File: src/rtl/fix_trailer_gen_pkg.sv
// Shared FIX trailer definitions: ASCII constants, trailer state encoding,
// and the digit-to-ASCII helper. Also used by the RX checksum checker.
package fix_trailer_gen_pkg;

  localparam logic [7:0] ASCII_0     = 8'h30;
  localparam logic [7:0] ASCII_1     = 8'h31;
  localparam logic [7:0] ASCII_EQ    = 8'h3D;
  localparam logic [7:0] SOH         = 8'h01;
  localparam int         TRAILER_LEN = 7;

  // S_BODY passes the message through; the rest emit "10=DDD<SOH>" in order.
  typedef enum logic [2:0] {
    S_BODY,
    S_T1,
    S_T0,
    S_EQ,
    S_D2,
    S_D1,
    S_D0,
    S_SOH
  } trailer_state_e;

  // A BCD digit becomes its ASCII character by OR-ing in '0'.
  function automatic logic [7:0] digit_to_ascii(input logic [3:0] d);
    return ASCII_0 | {4'h0, d};
  endfunction

endpackage

File: src/rtl/fix_trailer_gen_if.sv
// Byte-stream bundle around the trailer generator: body stream in (s_*),
// body+trailer stream out (m_*). slave = generator side, master = environment.
interface fix_trailer_gen_if;
  logic [7:0] s_data;
  logic       s_valid;
  logic       s_last;
  logic       s_ready;
  logic [7:0] m_data;
  logic       m_valid;
  logic       m_last;
  logic       m_ready;

  modport slave (
    input  s_data, s_valid, s_last, m_ready,
    output s_ready, m_data, m_valid, m_last
  );

  modport master (
    output s_data, s_valid, s_last, m_ready,
    input  s_ready, m_data, m_valid, m_last
  );
endinterface

File: src/rtl/fix_trailer_gen_bin2bcd.sv
// Combinational 8-bit binary to three BCD digits (shift-and-add-3).
module fix_trailer_gen_bin2bcd (
  input  logic [7:0] i_bin,
  output logic [3:0] o_hund,
  output logic [3:0] o_tens,
  output logic [3:0] o_unit
);

  logic [11:0] w_bcd;

  // Adjust any digit >= 5 before each shift so it carries correctly in decimal.
  always_comb begin
    w_bcd = 12'd0;
    for (int i = 7; i >= 0; i--) begin
      if (w_bcd[3:0]  >= 4'd5) w_bcd[3:0]  = w_bcd[3:0]  + 4'd3;
      if (w_bcd[7:4]  >= 4'd5) w_bcd[7:4]  = w_bcd[7:4]  + 4'd3;
      if (w_bcd[11:8] >= 4'd5) w_bcd[11:8] = w_bcd[11:8] + 4'd3;
      w_bcd = {w_bcd[10:0], i_bin[3'(i)]};
    end
  end

  assign o_hund = w_bcd[11:8];
  assign o_tens = w_bcd[7:4];
  assign o_unit = w_bcd[3:0];

endmodule

File: src/rtl/fix_trailer_gen.sv
// TX FIX trailer generator: forwards body bytes through one output register,
// sums them mod 256, and appends "10=DDD<SOH>" after the s_last byte.
module fix_trailer_gen
  import fix_trailer_gen_pkg::*;
#(
  parameter int         DATA_WIDTH = 8,
  parameter logic [7:0] SOH_CHAR   = SOH
) (
  input  logic                clk,
  input  logic                rst_n,
  fix_trailer_gen_if.slave    bus,
  output logic                busy,
  output logic [7:0]          checksum,
  output logic                checksum_valid
);

  trailer_state_e         r_state;
  trailer_state_e         w_state_next;
  logic [DATA_WIDTH-1:0]  r_m_data;
  logic                   r_m_valid;
  logic                   r_m_last;
  logic [7:0]             r_sum;
  logic [7:0]             r_checksum;
  logic                   r_checksum_valid;
  logic                   w_free;
  logic                   w_s_ready;
  logic                   w_accept;
  logic                   w_load;
  logic                   w_load_last;
  logic [DATA_WIDTH-1:0]  w_load_data;
  logic [3:0]             w_hund;
  logic [3:0]             w_tens;
  logic [3:0]             w_unit;

  // Output register can take a new byte when empty or being drained this cycle.
  assign w_free = !r_m_valid || bus.m_ready;

  // Digits come from the registered checksum, stable for the whole trailer.
  fix_trailer_gen_bin2bcd u_bin2bcd (
    .i_bin  (r_checksum),
    .o_hund (w_hund),
    .o_tens (w_tens),
    .o_unit (w_unit)
  );

  // State register; reset mid-trailer drops the rest of the trailer.
  always_ff @(posedge clk or negedge rst_n) begin
    if (!rst_n) r_state <= S_BODY;
    else        r_state <= w_state_next;
  end

  // Next state: body until s_last is taken, then one trailer state per loaded beat.
  always_comb begin
    w_state_next = r_state;
    case (r_state)
      S_BODY:  if (w_accept && bus.s_last) w_state_next = S_T1;
      S_SOH:   if (w_free) w_state_next = S_BODY;
      default: if (w_free) w_state_next = trailer_state_e'(r_state + 3'd1);
    endcase
  end

  // Output decode: what the output register loads this cycle and handshake.
  always_comb begin
    w_s_ready   = 1'b0;
    w_accept    = 1'b0;
    w_load      = w_free;
    w_load_data = '0;
    w_load_last = 1'b0;
    busy        = 1'b1;
    case (r_state)
      S_BODY: begin
        busy        = 1'b0;
        w_s_ready   = w_free && rst_n;
        w_accept    = bus.s_valid && w_s_ready;
        w_load      = w_accept;
        w_load_data = bus.s_data;
      end
      S_T1:  w_load_data = ASCII_1;
      S_T0:  w_load_data = ASCII_0;
      S_EQ:  w_load_data = ASCII_EQ;
      S_D2:  w_load_data = digit_to_ascii(w_hund);
      S_D1:  w_load_data = digit_to_ascii(w_tens);
      S_D0:  w_load_data = digit_to_ascii(w_unit);
      default: begin
        w_load_data = SOH_CHAR;
        w_load_last = 1'b1;
      end
    endcase
  end

  // Output stage: load when decoded, drop valid once drained, hold while stalled.
  always_ff @(posedge clk or negedge rst_n) begin
    if (!rst_n) begin
      r_m_data  <= '0;
      r_m_valid <= 1'b0;
      r_m_last  <= 1'b0;
    end else if (w_load) begin
      r_m_data  <= w_load_data;
      r_m_valid <= 1'b1;
      r_m_last  <= w_load_last;
    end else if (bus.m_ready) begin
      r_m_valid <= 1'b0;
      r_m_last  <= 1'b0;
    end
  end

  // Running sum; the s_last byte closes the body and publishes the checksum.
  always_ff @(posedge clk or negedge rst_n) begin
    if (!rst_n) begin
      r_sum            <= 8'd0;
      r_checksum       <= 8'd0;
      r_checksum_valid <= 1'b0;
    end else begin
      r_checksum_valid <= 1'b0;
      if (w_accept) begin
        if (bus.s_last) begin
          r_checksum       <= r_sum + bus.s_data;
          r_checksum_valid <= 1'b1;
          r_sum            <= 8'd0;
        end else begin
          r_sum <= r_sum + bus.s_data;
        end
      end
    end
  end

  assign bus.s_ready    = w_s_ready;
  assign bus.m_data     = r_m_data;
  assign bus.m_valid    = r_m_valid;
  assign bus.m_last     = r_m_last;
  assign checksum       = r_checksum;
  assign checksum_valid = r_checksum_valid;

endmodule

File: src/flat_wrapper.sv
// flat-port wrapper written by rule: the top's interface ports become plain ports
module fix_trailer_gen_flat import fix_trailer_gen_pkg::*;
#(
  parameter int         DATA_WIDTH = 8,
  parameter logic [7:0] SOH_CHAR   = SOH
)
  (clk, rst_n, busy, checksum, checksum_valid, bus_s_data, bus_s_valid, bus_s_last, bus_m_ready, bus_s_ready, bus_m_data, bus_m_valid, bus_m_last);
  fix_trailer_gen_if bus_i ();
  input  logic clk;
  input  logic rst_n;
  output logic busy;
  output logic [7:0] checksum;
  output logic checksum_valid;
  input wire logic [$bits(bus_i.s_data)-1:0] bus_s_data;
  input wire logic [$bits(bus_i.s_valid)-1:0] bus_s_valid;
  input wire logic [$bits(bus_i.s_last)-1:0] bus_s_last;
  input wire logic [$bits(bus_i.m_ready)-1:0] bus_m_ready;
  output wire logic [$bits(bus_i.s_ready)-1:0] bus_s_ready;
  output wire logic [$bits(bus_i.m_data)-1:0] bus_m_data;
  output wire logic [$bits(bus_i.m_valid)-1:0] bus_m_valid;
  output wire logic [$bits(bus_i.m_last)-1:0] bus_m_last;
  assign bus_i.s_data = bus_s_data;
  assign bus_i.s_valid = bus_s_valid;
  assign bus_i.s_last = bus_s_last;
  assign bus_i.m_ready = bus_m_ready;
  assign bus_s_ready = bus_i.s_ready;
  assign bus_m_data = bus_i.m_data;
  assign bus_m_valid = bus_i.m_valid;
  assign bus_m_last = bus_i.m_last;
  fix_trailer_gen #(.DATA_WIDTH(DATA_WIDTH), .SOH_CHAR(SOH_CHAR)) u_core (.clk(clk), .rst_n(rst_n), .bus(bus_i), .busy(busy), .checksum(checksum), .checksum_valid(checksum_valid));
endmodule
File: config.mk
export PLATFORM = ihp-sg13g2
export DESIGN_NAME = fix_trailer_gen_flat
export DESIGN_NICKNAME = d
export VERILOG_FILES = /design/src/rtl/fix_trailer_gen_pkg.sv /design/src/rtl/fix_trailer_gen_if.sv /design/src/rtl/fix_trailer_gen_bin2bcd.sv /design/src/rtl/fix_trailer_gen.sv /design/src/flat_wrapper.sv
export SDC_FILE = /design/constraint.sdc
export NUM_CORES = 1
export LEC_CHECK = 0
export BUFFER_PORTS_ARGS = -buffer_cell sg13g2_buf_2
export CAP_MARGIN = 10
export CORE_UTILIZATION = 62
export CTS_CLUSTER_DIAMETER = 80
export DETAILED_ROUTE_END_ITERATION = 8
export PLACE_DENSITY_LB_ADDON = 0.15
export SYNTH_ARGS = -nofsm -noshare
export SYNTH_HDL_FRONTEND = slang
export SYNTH_HIERARCHICAL = 1
export SYNTH_SLANG_ARGS = --single-unit
File: constraint.sdc
create_clock -name clk -period 2.3 [get_ports clk]
set_input_delay 0.115 -clock clk [delete_from_list [all_inputs] [get_ports clk]]
set_output_delay 0.115 -clock clk [all_outputs]
set_load 0.02 [all_outputs]
==> results_dict.tcl, run 1 <==
set metrics [dict create \
    status "completed" \
    finalCriticalPeriod_ns 1.48 \
    utilization_pct 72.8 \
    start_util_pct 65.5 \
    crit_fanout 6 \
    required_ns 2.40 \
    rr_startpoint "u_core/r_sum[0]" \
    cp_slowest_cell "a221oi_1" \
    cts.clk_slew.worst_paths_ns 0.04 \
    start_kind "flip-flop" \
    grt_max_degree 9 \
    drv_fanout 0 \
    hpwl_mm 5.12 \
    wl_metal4_um 224 \
    totalWireLength_mm 6.60 \
    drive_above_1_share_pct 17.2 \
    cts_resized 0 \
    grt_pass1_wl_mm 10.6 \
    chipWidth_um 110 \
    numCtsBuffers 9 \
    grt.overflow.total 0 \
    clock_skew_ns 0.00361 \
    clock_sinks 30 \
    clockBufferDepth 2 \
    area_growth_pct 11.2 \
    leakage_nw 113 \
    max_slew_margin_pct 86.3 \
    wl_metal2_mm 3.67 \
    synth_ff_type "dfrbpq_1" \
    tapCellCount 0 \
    ys.warnings.count 5 \
    htreeDepth 3 \
    postRouteAntennaNets 0 \
    num-nets-final 303 \
    power.density_mw_per_mm2 533 \
    place.gp.congestion 0.472 \
    fill_cells 261 \
    ff2ff_path_depth 7 \
    avgSynthCellArea_um2 14.3 \
    crit_type "flip-flop to flip-flop" \
    grtUsageTotal_pct 7.97 \
    worst_pin_slew_ns 0.343 \
    post_synth_num_cell_types 35 \
    maxCapViolCount 0 \
    wl_per_cell_um 22.8 \
    post-cts-setup-buffers 0 \
    die_area_mm2 0.0122 \
    cp.depth 7 \
    tns_ns 0 \
    synth_cells 247 \
    routed_via_density 6.04 \
    worstSetupEndpointType "flip-flop" \
    hold_class "primary input to asynchronous set/reset pin" \
    slowest_delay_ns 0.33 \
    cp_cell_sequence "a21oi_2 > o21ai_1 > a221oi_1 > or4_1 > nand4_1 > o21ai_1 > nand3_1" \
    core_mm2 0.00538 \
    num_antenna_cells 0 \
    fp.dieH_um 110 \
    critPathBufInv 0 \
    cpMostUsedCell "o21ai_1" \
    instances_no_fill 290 \
    first_pass_iters 5 \
    pin_count 34 \
    dp_cells 279 \
    drc_errors 0 \
    cp-startpoint "u_core/r_sum[0]" \
    dr_wl_metal3_mm 2.70 \
    ctsRootBufferMaster "buf_4" \
    setup_viol 0 \
    row_count 19 \
    ys_seq_area_share_pct 41.7 \
    p_total_mw 2.09 \
    r2r_setup_slack_ns 0.82 \
    crit_family "compound AO/OA/AOI/OAI gates" \
    rsz0062_at_grt "false" \
    ctsHoldBuffers 0 \
    r2r-end "u_core/r_sum[7]" \
    hold_viol_final 0 \
    timing.final.crit_share_pct 64.5 \
    vdd_drop_max_mv 3.42 \
    syn_area_mm2 0.00352 \
    grt_pass1_vias 1694 \
    endpoint "u_core/r_sum[7]" \
    vias 1753 \
    drtIter0Drc 133 \
    worstPathArrival_ns 1.58 \
    finalMaxSlewViolations 0 \
    antenna_found_initial 0 \
    insertion_delay_ns 0.22 \
    cts_tree "done" \
    synth-seq-cells 30 \
    fmax_ghz 0.674 \
    port_buffers 33 \
]
[per-layer routing]
metal   part of all wire (%)  track usage [%]  up-vias
Metal1                     -                -      925
Metal3                    41             11.8       51
Metal4                   3.4                0        0
Metal5                     0                0        -
Metal2                    56             21.4      777
[cell usage in the layout, fill, tap and decap left out, types with 2 or more instances in the layout]
cell,netlist,final
nand3b_1,5,5
inv_1,12,14
dfrbpq_1,30,30
xor2_1,6,6
tielo,1,8
buf_4,5,9
nand4_1,4,4
a221oi_1,2,2
a21oi_1,17,17
mux2_1,4,4
and4_1,3,3
nand3_1,4,4
nand2b_1,5,5
o21ai_1,33,33
and2_1,8,8
nand2_1,40,40
nor2_1,13,13
or4_1,2,2
buf_2,2,33
a22oi_1,4,4
buf_1,15,14
or2_1,2,2
xnor2_1,7,7
nor2b_1,6,6
nor3_1,7,7
[metrics by stage]
| step | hold slack, ns | instance area (um2) | worst slack (ns) |
|---|---|---|---|
| floorplan | 0.212 | 3570 | 1.04 |
| global placement | 0.274 | 3770 | 0.874 |
| detailed placement | 0.276 | 3770 | 0.821 |
| CTS | 0.0758 | 3920 | 0.824 |
| global route | 0.0650 | 3920 | 0.689 |
| finish | 0.0795 | 3920 | 0.816 |
[worst min-delay path by stage]
stage                          from              endpoint
2_1_floorplan                 rst_n  u_core/bus.m_data[0]
3_3_place_gp   u_core/bus.m_data[0]  u_core/bus.m_data[0]
3_5_place_dp   u_core/bus.m_data[0]  u_core/bus.m_data[0]
4_1_cts                       rst_n  u_core/bus.m_data[7]
5_1_grt                       rst_n  u_core/bus.m_data[7]
6_report                      rst_n  u_core/bus.m_data[7]
[cell type report]
class	instances	area, um2	area share [%]
multi-input cells	180	1750	44.8
flip-flops and latches	30	1470	37.5
repair buffers	47	401	10.2
clock buffers	9	131	3.34
inverters	14	90.7	2.32
tie cells	8	58.1	1.48
clock inverters	2	10.9	0.278
[synthesized netlist by cell type (4+ instances only)]
master	n	area share, %
a21oi_1	17	4.4
a22oi_1	4	1.2
and2_1	8	2.1
buf_1	15	3.1
buf_4	5	2.1
dfrbpq_1	30	42
inv_1	12	1.9
mux2_1	4	2.1
nand2_1	40	8.2
nand2b_1	5	1.3
nand3_1	4	1.0
nand3b_1	5	1.8
nand4_1	4	1.2
nor2_1	13	2.7
nor2b_1	6	1.5
nor3_1	7	1.8
o21ai_1	33	8.5
xnor2_1	7	2.9
xor2_1	6	2.5
[sequential cells by signal (all words and copies together), names as in the netlist]
register and flops:
u_core/checksum_valid 1, u_core/r_state 3, u_core/bus.m_data 8, u_core/bus.m_valid 1, u_core/r_sum 8, u_core/checksum 8
u_core/bus.m_last 1
[power by group]
| group | internal [mW] | total [mW] | switching (mW) |
|---|---|---|---|
| logic | 0.305 | 0.742 | 0.437 |
| registers | 0.964 | 1.08 | 0.112 |
| clock network | 0.145 | 0.268 | 0.122 |
[cells by family after synthesis]
family	count (synthesis)	share of synthesized area [%]
AND/OR/NAND/NOR	105	26.7
flip-flops	30	41.7
multiplexers	4	2.06
AO/OA/AOI/OAI	58	15.7
XOR/XNOR	13	5.36
other	1	0.206
buffers and inverters	36	8.24
Power figures use the tool's default switching activity.
==> run 2: changes to the inputs <==
--- a/config.mk
+++ b/config.mk
@@ -7,7 +7,7 @@
 export LEC_CHECK = 0
 export BUFFER_PORTS_ARGS = -buffer_cell sg13g2_buf_2
 export CAP_MARGIN = 10
-export CORE_UTILIZATION = 62
+export CORE_UTILIZATION = 57
 export CTS_CLUSTER_DIAMETER = 80
 export DETAILED_ROUTE_END_ITERATION = 8
 export PLACE_DENSITY_LB_ADDON = 0.15
==> constraint.sdc (replaced) <==
create_clock -name clk -period 1.53 [get_ports clk]
set_input_delay 0.0765 -clock clk [delete_from_list [all_inputs] [get_ports clk]]
set_output_delay 0.0765 -clock clk [all_outputs]
set_load 0.02 [all_outputs]
==> run 2 against run 1 <==
  * First-iteration DRC count shrank 38%
  * Core utilization is 6.2 points lower
  * Via count decreased by 3.0%
  * Non-clock buffer count is 3 higher
  * Clock power up 47%
  * Critical path depth did not move
==> results_dict.tcl, run 2 (synthesis results as in run 1) <==
set metrics [dict create \
    row_count 20 \
    worstPathArrival_ns 1.53 \
    antenna_found_initial 0 \
    tns_ns 0 \
    grt_max_degree 9 \
    num-nets-final 306 \
    grt_pass1_vias 1648 \
    fmax_ghz 0.697 \
    setup_viol 0 \
    vdd_drop_max_mv 6.74 \
    timing.final.crit_share_pct 93.8 \
    num_antenna_cells 0 \
    hpwl_mm 4.76 \
    required_ns 1.63 \
    ctsRootBufferMaster "buf_4" \
    worst_pin_slew_ns 0.341 \
    tapCellCount 0 \
    start_util_pct 59.5 \
    fp.dieH_um 114 \
    clock_sinks 30 \
    postRouteAntennaNets 0 \
    drtIter0Drc 83 \
    first_pass_iters 4 \
    drv_fanout 0 \
    htreeDepth 3 \
    status "completed" \
    grt.overflow.total 0 \
    hold_viol_final 0 \
    chipWidth_um 114 \
    crit_type "flip-flop to flip-flop" \
    routed_via_density 5.80 \
    totalWireLength_mm 5.94 \
    utilization_pct 66.6 \
    port_buffers 33 \
    finalCriticalPeriod_ns 1.43 \
    grt_pass1_wl_mm 9.60 \
    grtUsageTotal_pct 6.82 \
    core_mm2 0.00591 \
    cts.clk_slew.worst_paths_ns 0.04 \
    rsz0062_at_grt "false" \
    die_area_mm2 0.0129 \
    leakage_nw 142 \
    insertion_delay_ns 0.22 \
    start_kind "flip-flop" \
    final_cell_mix "nand2_1, buf_2, o21ai_1" \
    power.density_mw_per_mm2 784 \
    ctsHoldBuffers 0 \
    wl_per_cell_um 20.3 \
    max_slew_margin_pct 86.4 \
    crit_fanout 6 \
    drive_above_1_share_pct 17.1 \
    clock_skew_ns 0.00386 \
    pin_count 34 \
    numCtsBuffers 9 \
    vias 1700 \
    clockBufferDepth 2 \
    cts_tree "done" \
    worstSetupEndpointType "flip-flop" \
    post-cts-setup-buffers 0 \
    hold_class "primary input to flip-flop" \
    whs_ns 0.0656 \
    cts_resized 0 \
    area_growth_pct 11.8 \
    maxCapViolCount 0 \
    final_common_cell "nand2_1" \
    place.gp.congestion 0.467 \
    finalMaxSlewViolations 0 \
    drc_errors 0 \
]
run 2: cell count changes in the layout (fill, tap and decap cells not counted):
cell and change:
buf_1 +3
run 2: final timing paths:
| check | to | start | slack (ns) | cells after the start |
|---|---|---|---|---|
| min reg2reg | u_core/bus.m_data[2] | u_core/bus.m_data[2] | 0.28 | 2 |
| min in group asynchronous | u_core/checksum[5] | rst_n | 0.10 | 1 |
| max reg2reg | u_core/r_sum[7] | u_core/r_sum[0] | 0.1 | 7 |
| max in group asynchronous | u_core/checksum[0] | rst_n | 0.97 | 3 |
| min | u_core/bus.m_last | bus_m_ready | 0.07 | 3 |
| max | u_core/r_sum[7] | u_core/r_sum[0] | 0.1 | 7 |
run 2: final cells by class:
type	instances	area, um2
sequential	30	1470
clock inverter	2	10.9
fill	322	1980
clock buffer	9	131
multi-input combinational	180	1750
timing repair buffer	50	423
tie	8	58.1
inverter	14	90.7
run 2: report_power, final:
group,switching (mW),internal [mW]
combinational,0.623,0.464
sequential,0.155,1.45
clock,0.176,0.218
total,0.954,2.13
run 2: routing by layer:
| metal | global-route usage [%] | wire [um] | up-vias | part of all wire, % |
|---|---|---|---|---|
| Metal2 | 17.4 | 3300 | 729 | 55 |
| Metal3 | 10.6 | 2510 | 37 | 42 |
| Metal1 | - | - | 934 | - |
| Metal5 | 0 | 0 | - | 0 |
| Metal4 | 0 | 130 | 0 | 2.2 |
run 2: metrics by stage:
| stage | area (um2) | total power, mW | std cells | setup WS [ns] |
|---|---|---|---|---|
| 2_1_floorplan | 3570 | 2.40 | 254 | 0.265 |
| 3_3_place_gp | 3800 | 2.69 | 282 | 0.169 |
| 3_5_place_dp | 3800 | 2.71 | 282 | 0.125 |
| 4_1_cts | 3940 | 3.11 | 293 | 0.119 |
| 5_1_grt | 3940 | 3.28 | 293 | 0.00660 |
| 6_report | 3940 | 3.09 | 293 | 0.0954 |
run 2: worst max-delay path, stage by stage (launching register included):
cell and delay [ns]:
dfrbpq_1 0.23, a21oi_2 0.10, o21ai_1 0.09, a221oi_1 0.31, or4_1 0.21, nand4_1 0.15, o21ai_1 0.13, nand3_1 0.09
==> run 3: changes to the inputs <==
--- a/config.mk
+++ b/config.mk
@@ -7,7 +7,8 @@
 export LEC_CHECK = 0
 export BUFFER_PORTS_ARGS = -buffer_cell sg13g2_buf_2
 export CAP_MARGIN = 10
-export CORE_UTILIZATION = 57
+export CORE_UTILIZATION = 59
+export CTS_BUF_LIST = sg13g2_buf_8
 export CTS_CLUSTER_DIAMETER = 80
 export DETAILED_ROUTE_END_ITERATION = 8
 export PLACE_DENSITY_LB_ADDON = 0.15
==> run 3 against run 2 <==
  * Via count rose by 2.1%
  * Sequential share of layout area down 0.89 points
  * Clock skew down 0.0015 ns
  * Sequential power hardly changed
==> results_dict.tcl, run 3 (synthesis results as in run 1) <==
set metrics [dict create \
    status "completed" \
    fmax_ghz 0.708 \
    clock_skew_ns 0.00238 \
    first_pass_iters 4 \
    start_kind "flip-flop" \
    postRouteAntennaNets 0 \
    max_slew_margin_pct 87.1 \
    totalWireLength_mm 6.26 \
    worstSetupEndpointType "flip-flop" \
    hold_path_depth 3 \
    setup_viol 0 \
    final_cell_mix "nand2_1, buf_2, o21ai_1" \
    drtIter0Drc 134 \
    rsz0062_at_grt "true" \
    place.gp.congestion 0.473 \
    vdd_drop_max_mv 5.40 \
    drv_fanout 0 \
    cts.clk_slew.worst_paths_ns 0.02 \
    fp.dieH_um 112 \
    layout_setup_ws_ns 0.118 \
    clock_sinks 30 \
    hpwl_mm 5.01 \
    routed_via_density 5.88 \
    start_util_pct 60.7 \
    antenna_found_initial 0 \
    grt_pass1_vias 1802 \
    final_common_cell "nand2_1" \
    hold_viol_final 0 \
    cts_tree "done" \
    tns_ns 0 \
    cp_cell_sequence "or2_1 > nand3b_1 > nand4_1 > and4_1 > nor4_2 > mux2_1 > a21o_1" \
    vias 1736 \
    ctsRootBufferMaster "buf_8" \
    worstHoldStart "bus_m_ready" \
    die_area_mm2 0.0126 \
    finalMaxSlewViolations 0 \
    rr_startpoint "u_core/r_sum[2]" \
    num_antenna_cells 0 \
    crit_type "flip-flop to flip-flop" \
    grtUsageTotal_pct 7.52 \
    htreeDepth 3 \
    port_buffers 33 \
    drive_above_1_share_pct 16.9 \
    hold_class "primary input to flip-flop" \
    r2r_setup_slack_ns 0.12 \
    required_ns 1.58 \
    placed_area_mm2 0.00381 \
    insertion_delay_ns 0.16 \
    leakage_nw 133 \
    grt_max_degree 9 \
    num-nets-final 308 \
    ff2ff_path_depth 7 \
    instances_no_fill 295 \
    maxCapViolCount 0 \
    power.density_mw_per_mm2 837 \
    worstPathArrival_ns 1.46 \
    clockBufferDepth 2 \
    dp_slack_ns 0.140 \
    whs_ns 0.112 \
    min_to "u_core/bus.m_last" \
    worst_pin_slew_ns 0.324 \
    finalCriticalPeriod_ns 1.41 \
    row_count 20 \
    grt_pass1_wl_mm 10.6 \
    cp_slowest_cell "nand4_1" \
    r2r-end "u_core/r_sum[6]" \
    numCtsBuffers 9 \
    area_growth_pct 14.5 \
    slowest_delay_ns 0.22 \
    wl_per_cell_um 21.2 \
    chipWidth_um 112 \
    dp_cells 284 \
    core_mm2 0.00581 \
    cts_resized 0 \
    drc_errors 0 \
    crit_fanout 6 \
    post-cts-setup-buffers 0 \
    grt.overflow.total 0 \
    tapCellCount 0 \
    timing.final.crit_share_pct 92.3 \
    ctsHoldBuffers 0 \
    pin_count 34 \
    design_area_mm2 0.00403 \
]
-- run 3: changes by cell type in the layout (fill, tap and decap cells not counted) --
cell | before | now
buf_4 | 9 | 0
buf_8 | 0 | 9
buf_1 | 17 | 19
-- run 3: critical path, delay by kind of cell, from the launching register on --
kind,cells,cell delay (ns)
AND/OR/NAND/NOR,5,0.76
flip-flops,1,0.21
multiplexers,1,0.20
AO/OA/AOI/OAI,1,0.12
-- run 3: worst max path at each step --
stage / start / endpoint / cells after the start
after floorplan: u_core/r_sum[2] / u_core/r_sum[6] / 7
after global placement: u_core/r_sum[1] / u_core/checksum[7] / 7
after detailed placement: u_core/r_sum[0] / u_core/checksum[7] / 7
after CTS: u_core/r_sum[0] / u_core/checksum[7] / 7
after global routing: u_core/r_sum[1] / u_core/r_sum[5] / 7
final: u_core/r_sum[2] / u_core/r_sum[6] / 7
-- run 3: final cells by class --
class / instances / area, um2
Clock inverter: 2 / 10.9
Sequential cell: 30 / 1470
Inverter: 14 / 90.7
Tie cell: 8 / 58.1
Clock buffer: 9 / 212
Timing Repair Buffer: 52 / 437
Multi-Input combinational cell: 180 / 1750
Fill cell: 307 / 1770
-- run 3: layer usage --
layer	global-route usage (%)	vias up	wire length (um)
Metal3	11.4	32	2620
Metal1	-	932	-
Metal5	0	-	0
Metal2	19.8	772	3510
Metal4	0	0	120
-- run 3: report_power, final --
group	switching, mW	internal, mW
combinational	0.644	0.463
clock	0.218	0.434
sequential	0.163	1.45
total	1.02	2.35
-- run 3: through the flow --
step	utilization (%)	total power [mW]
after floorplan	-	2.40
after global placement	65.6	2.70
after detailed placement	65.6	2.73
after CTS	69.5	3.39
after global routing	69.5	3.60
final	69.5	3.37
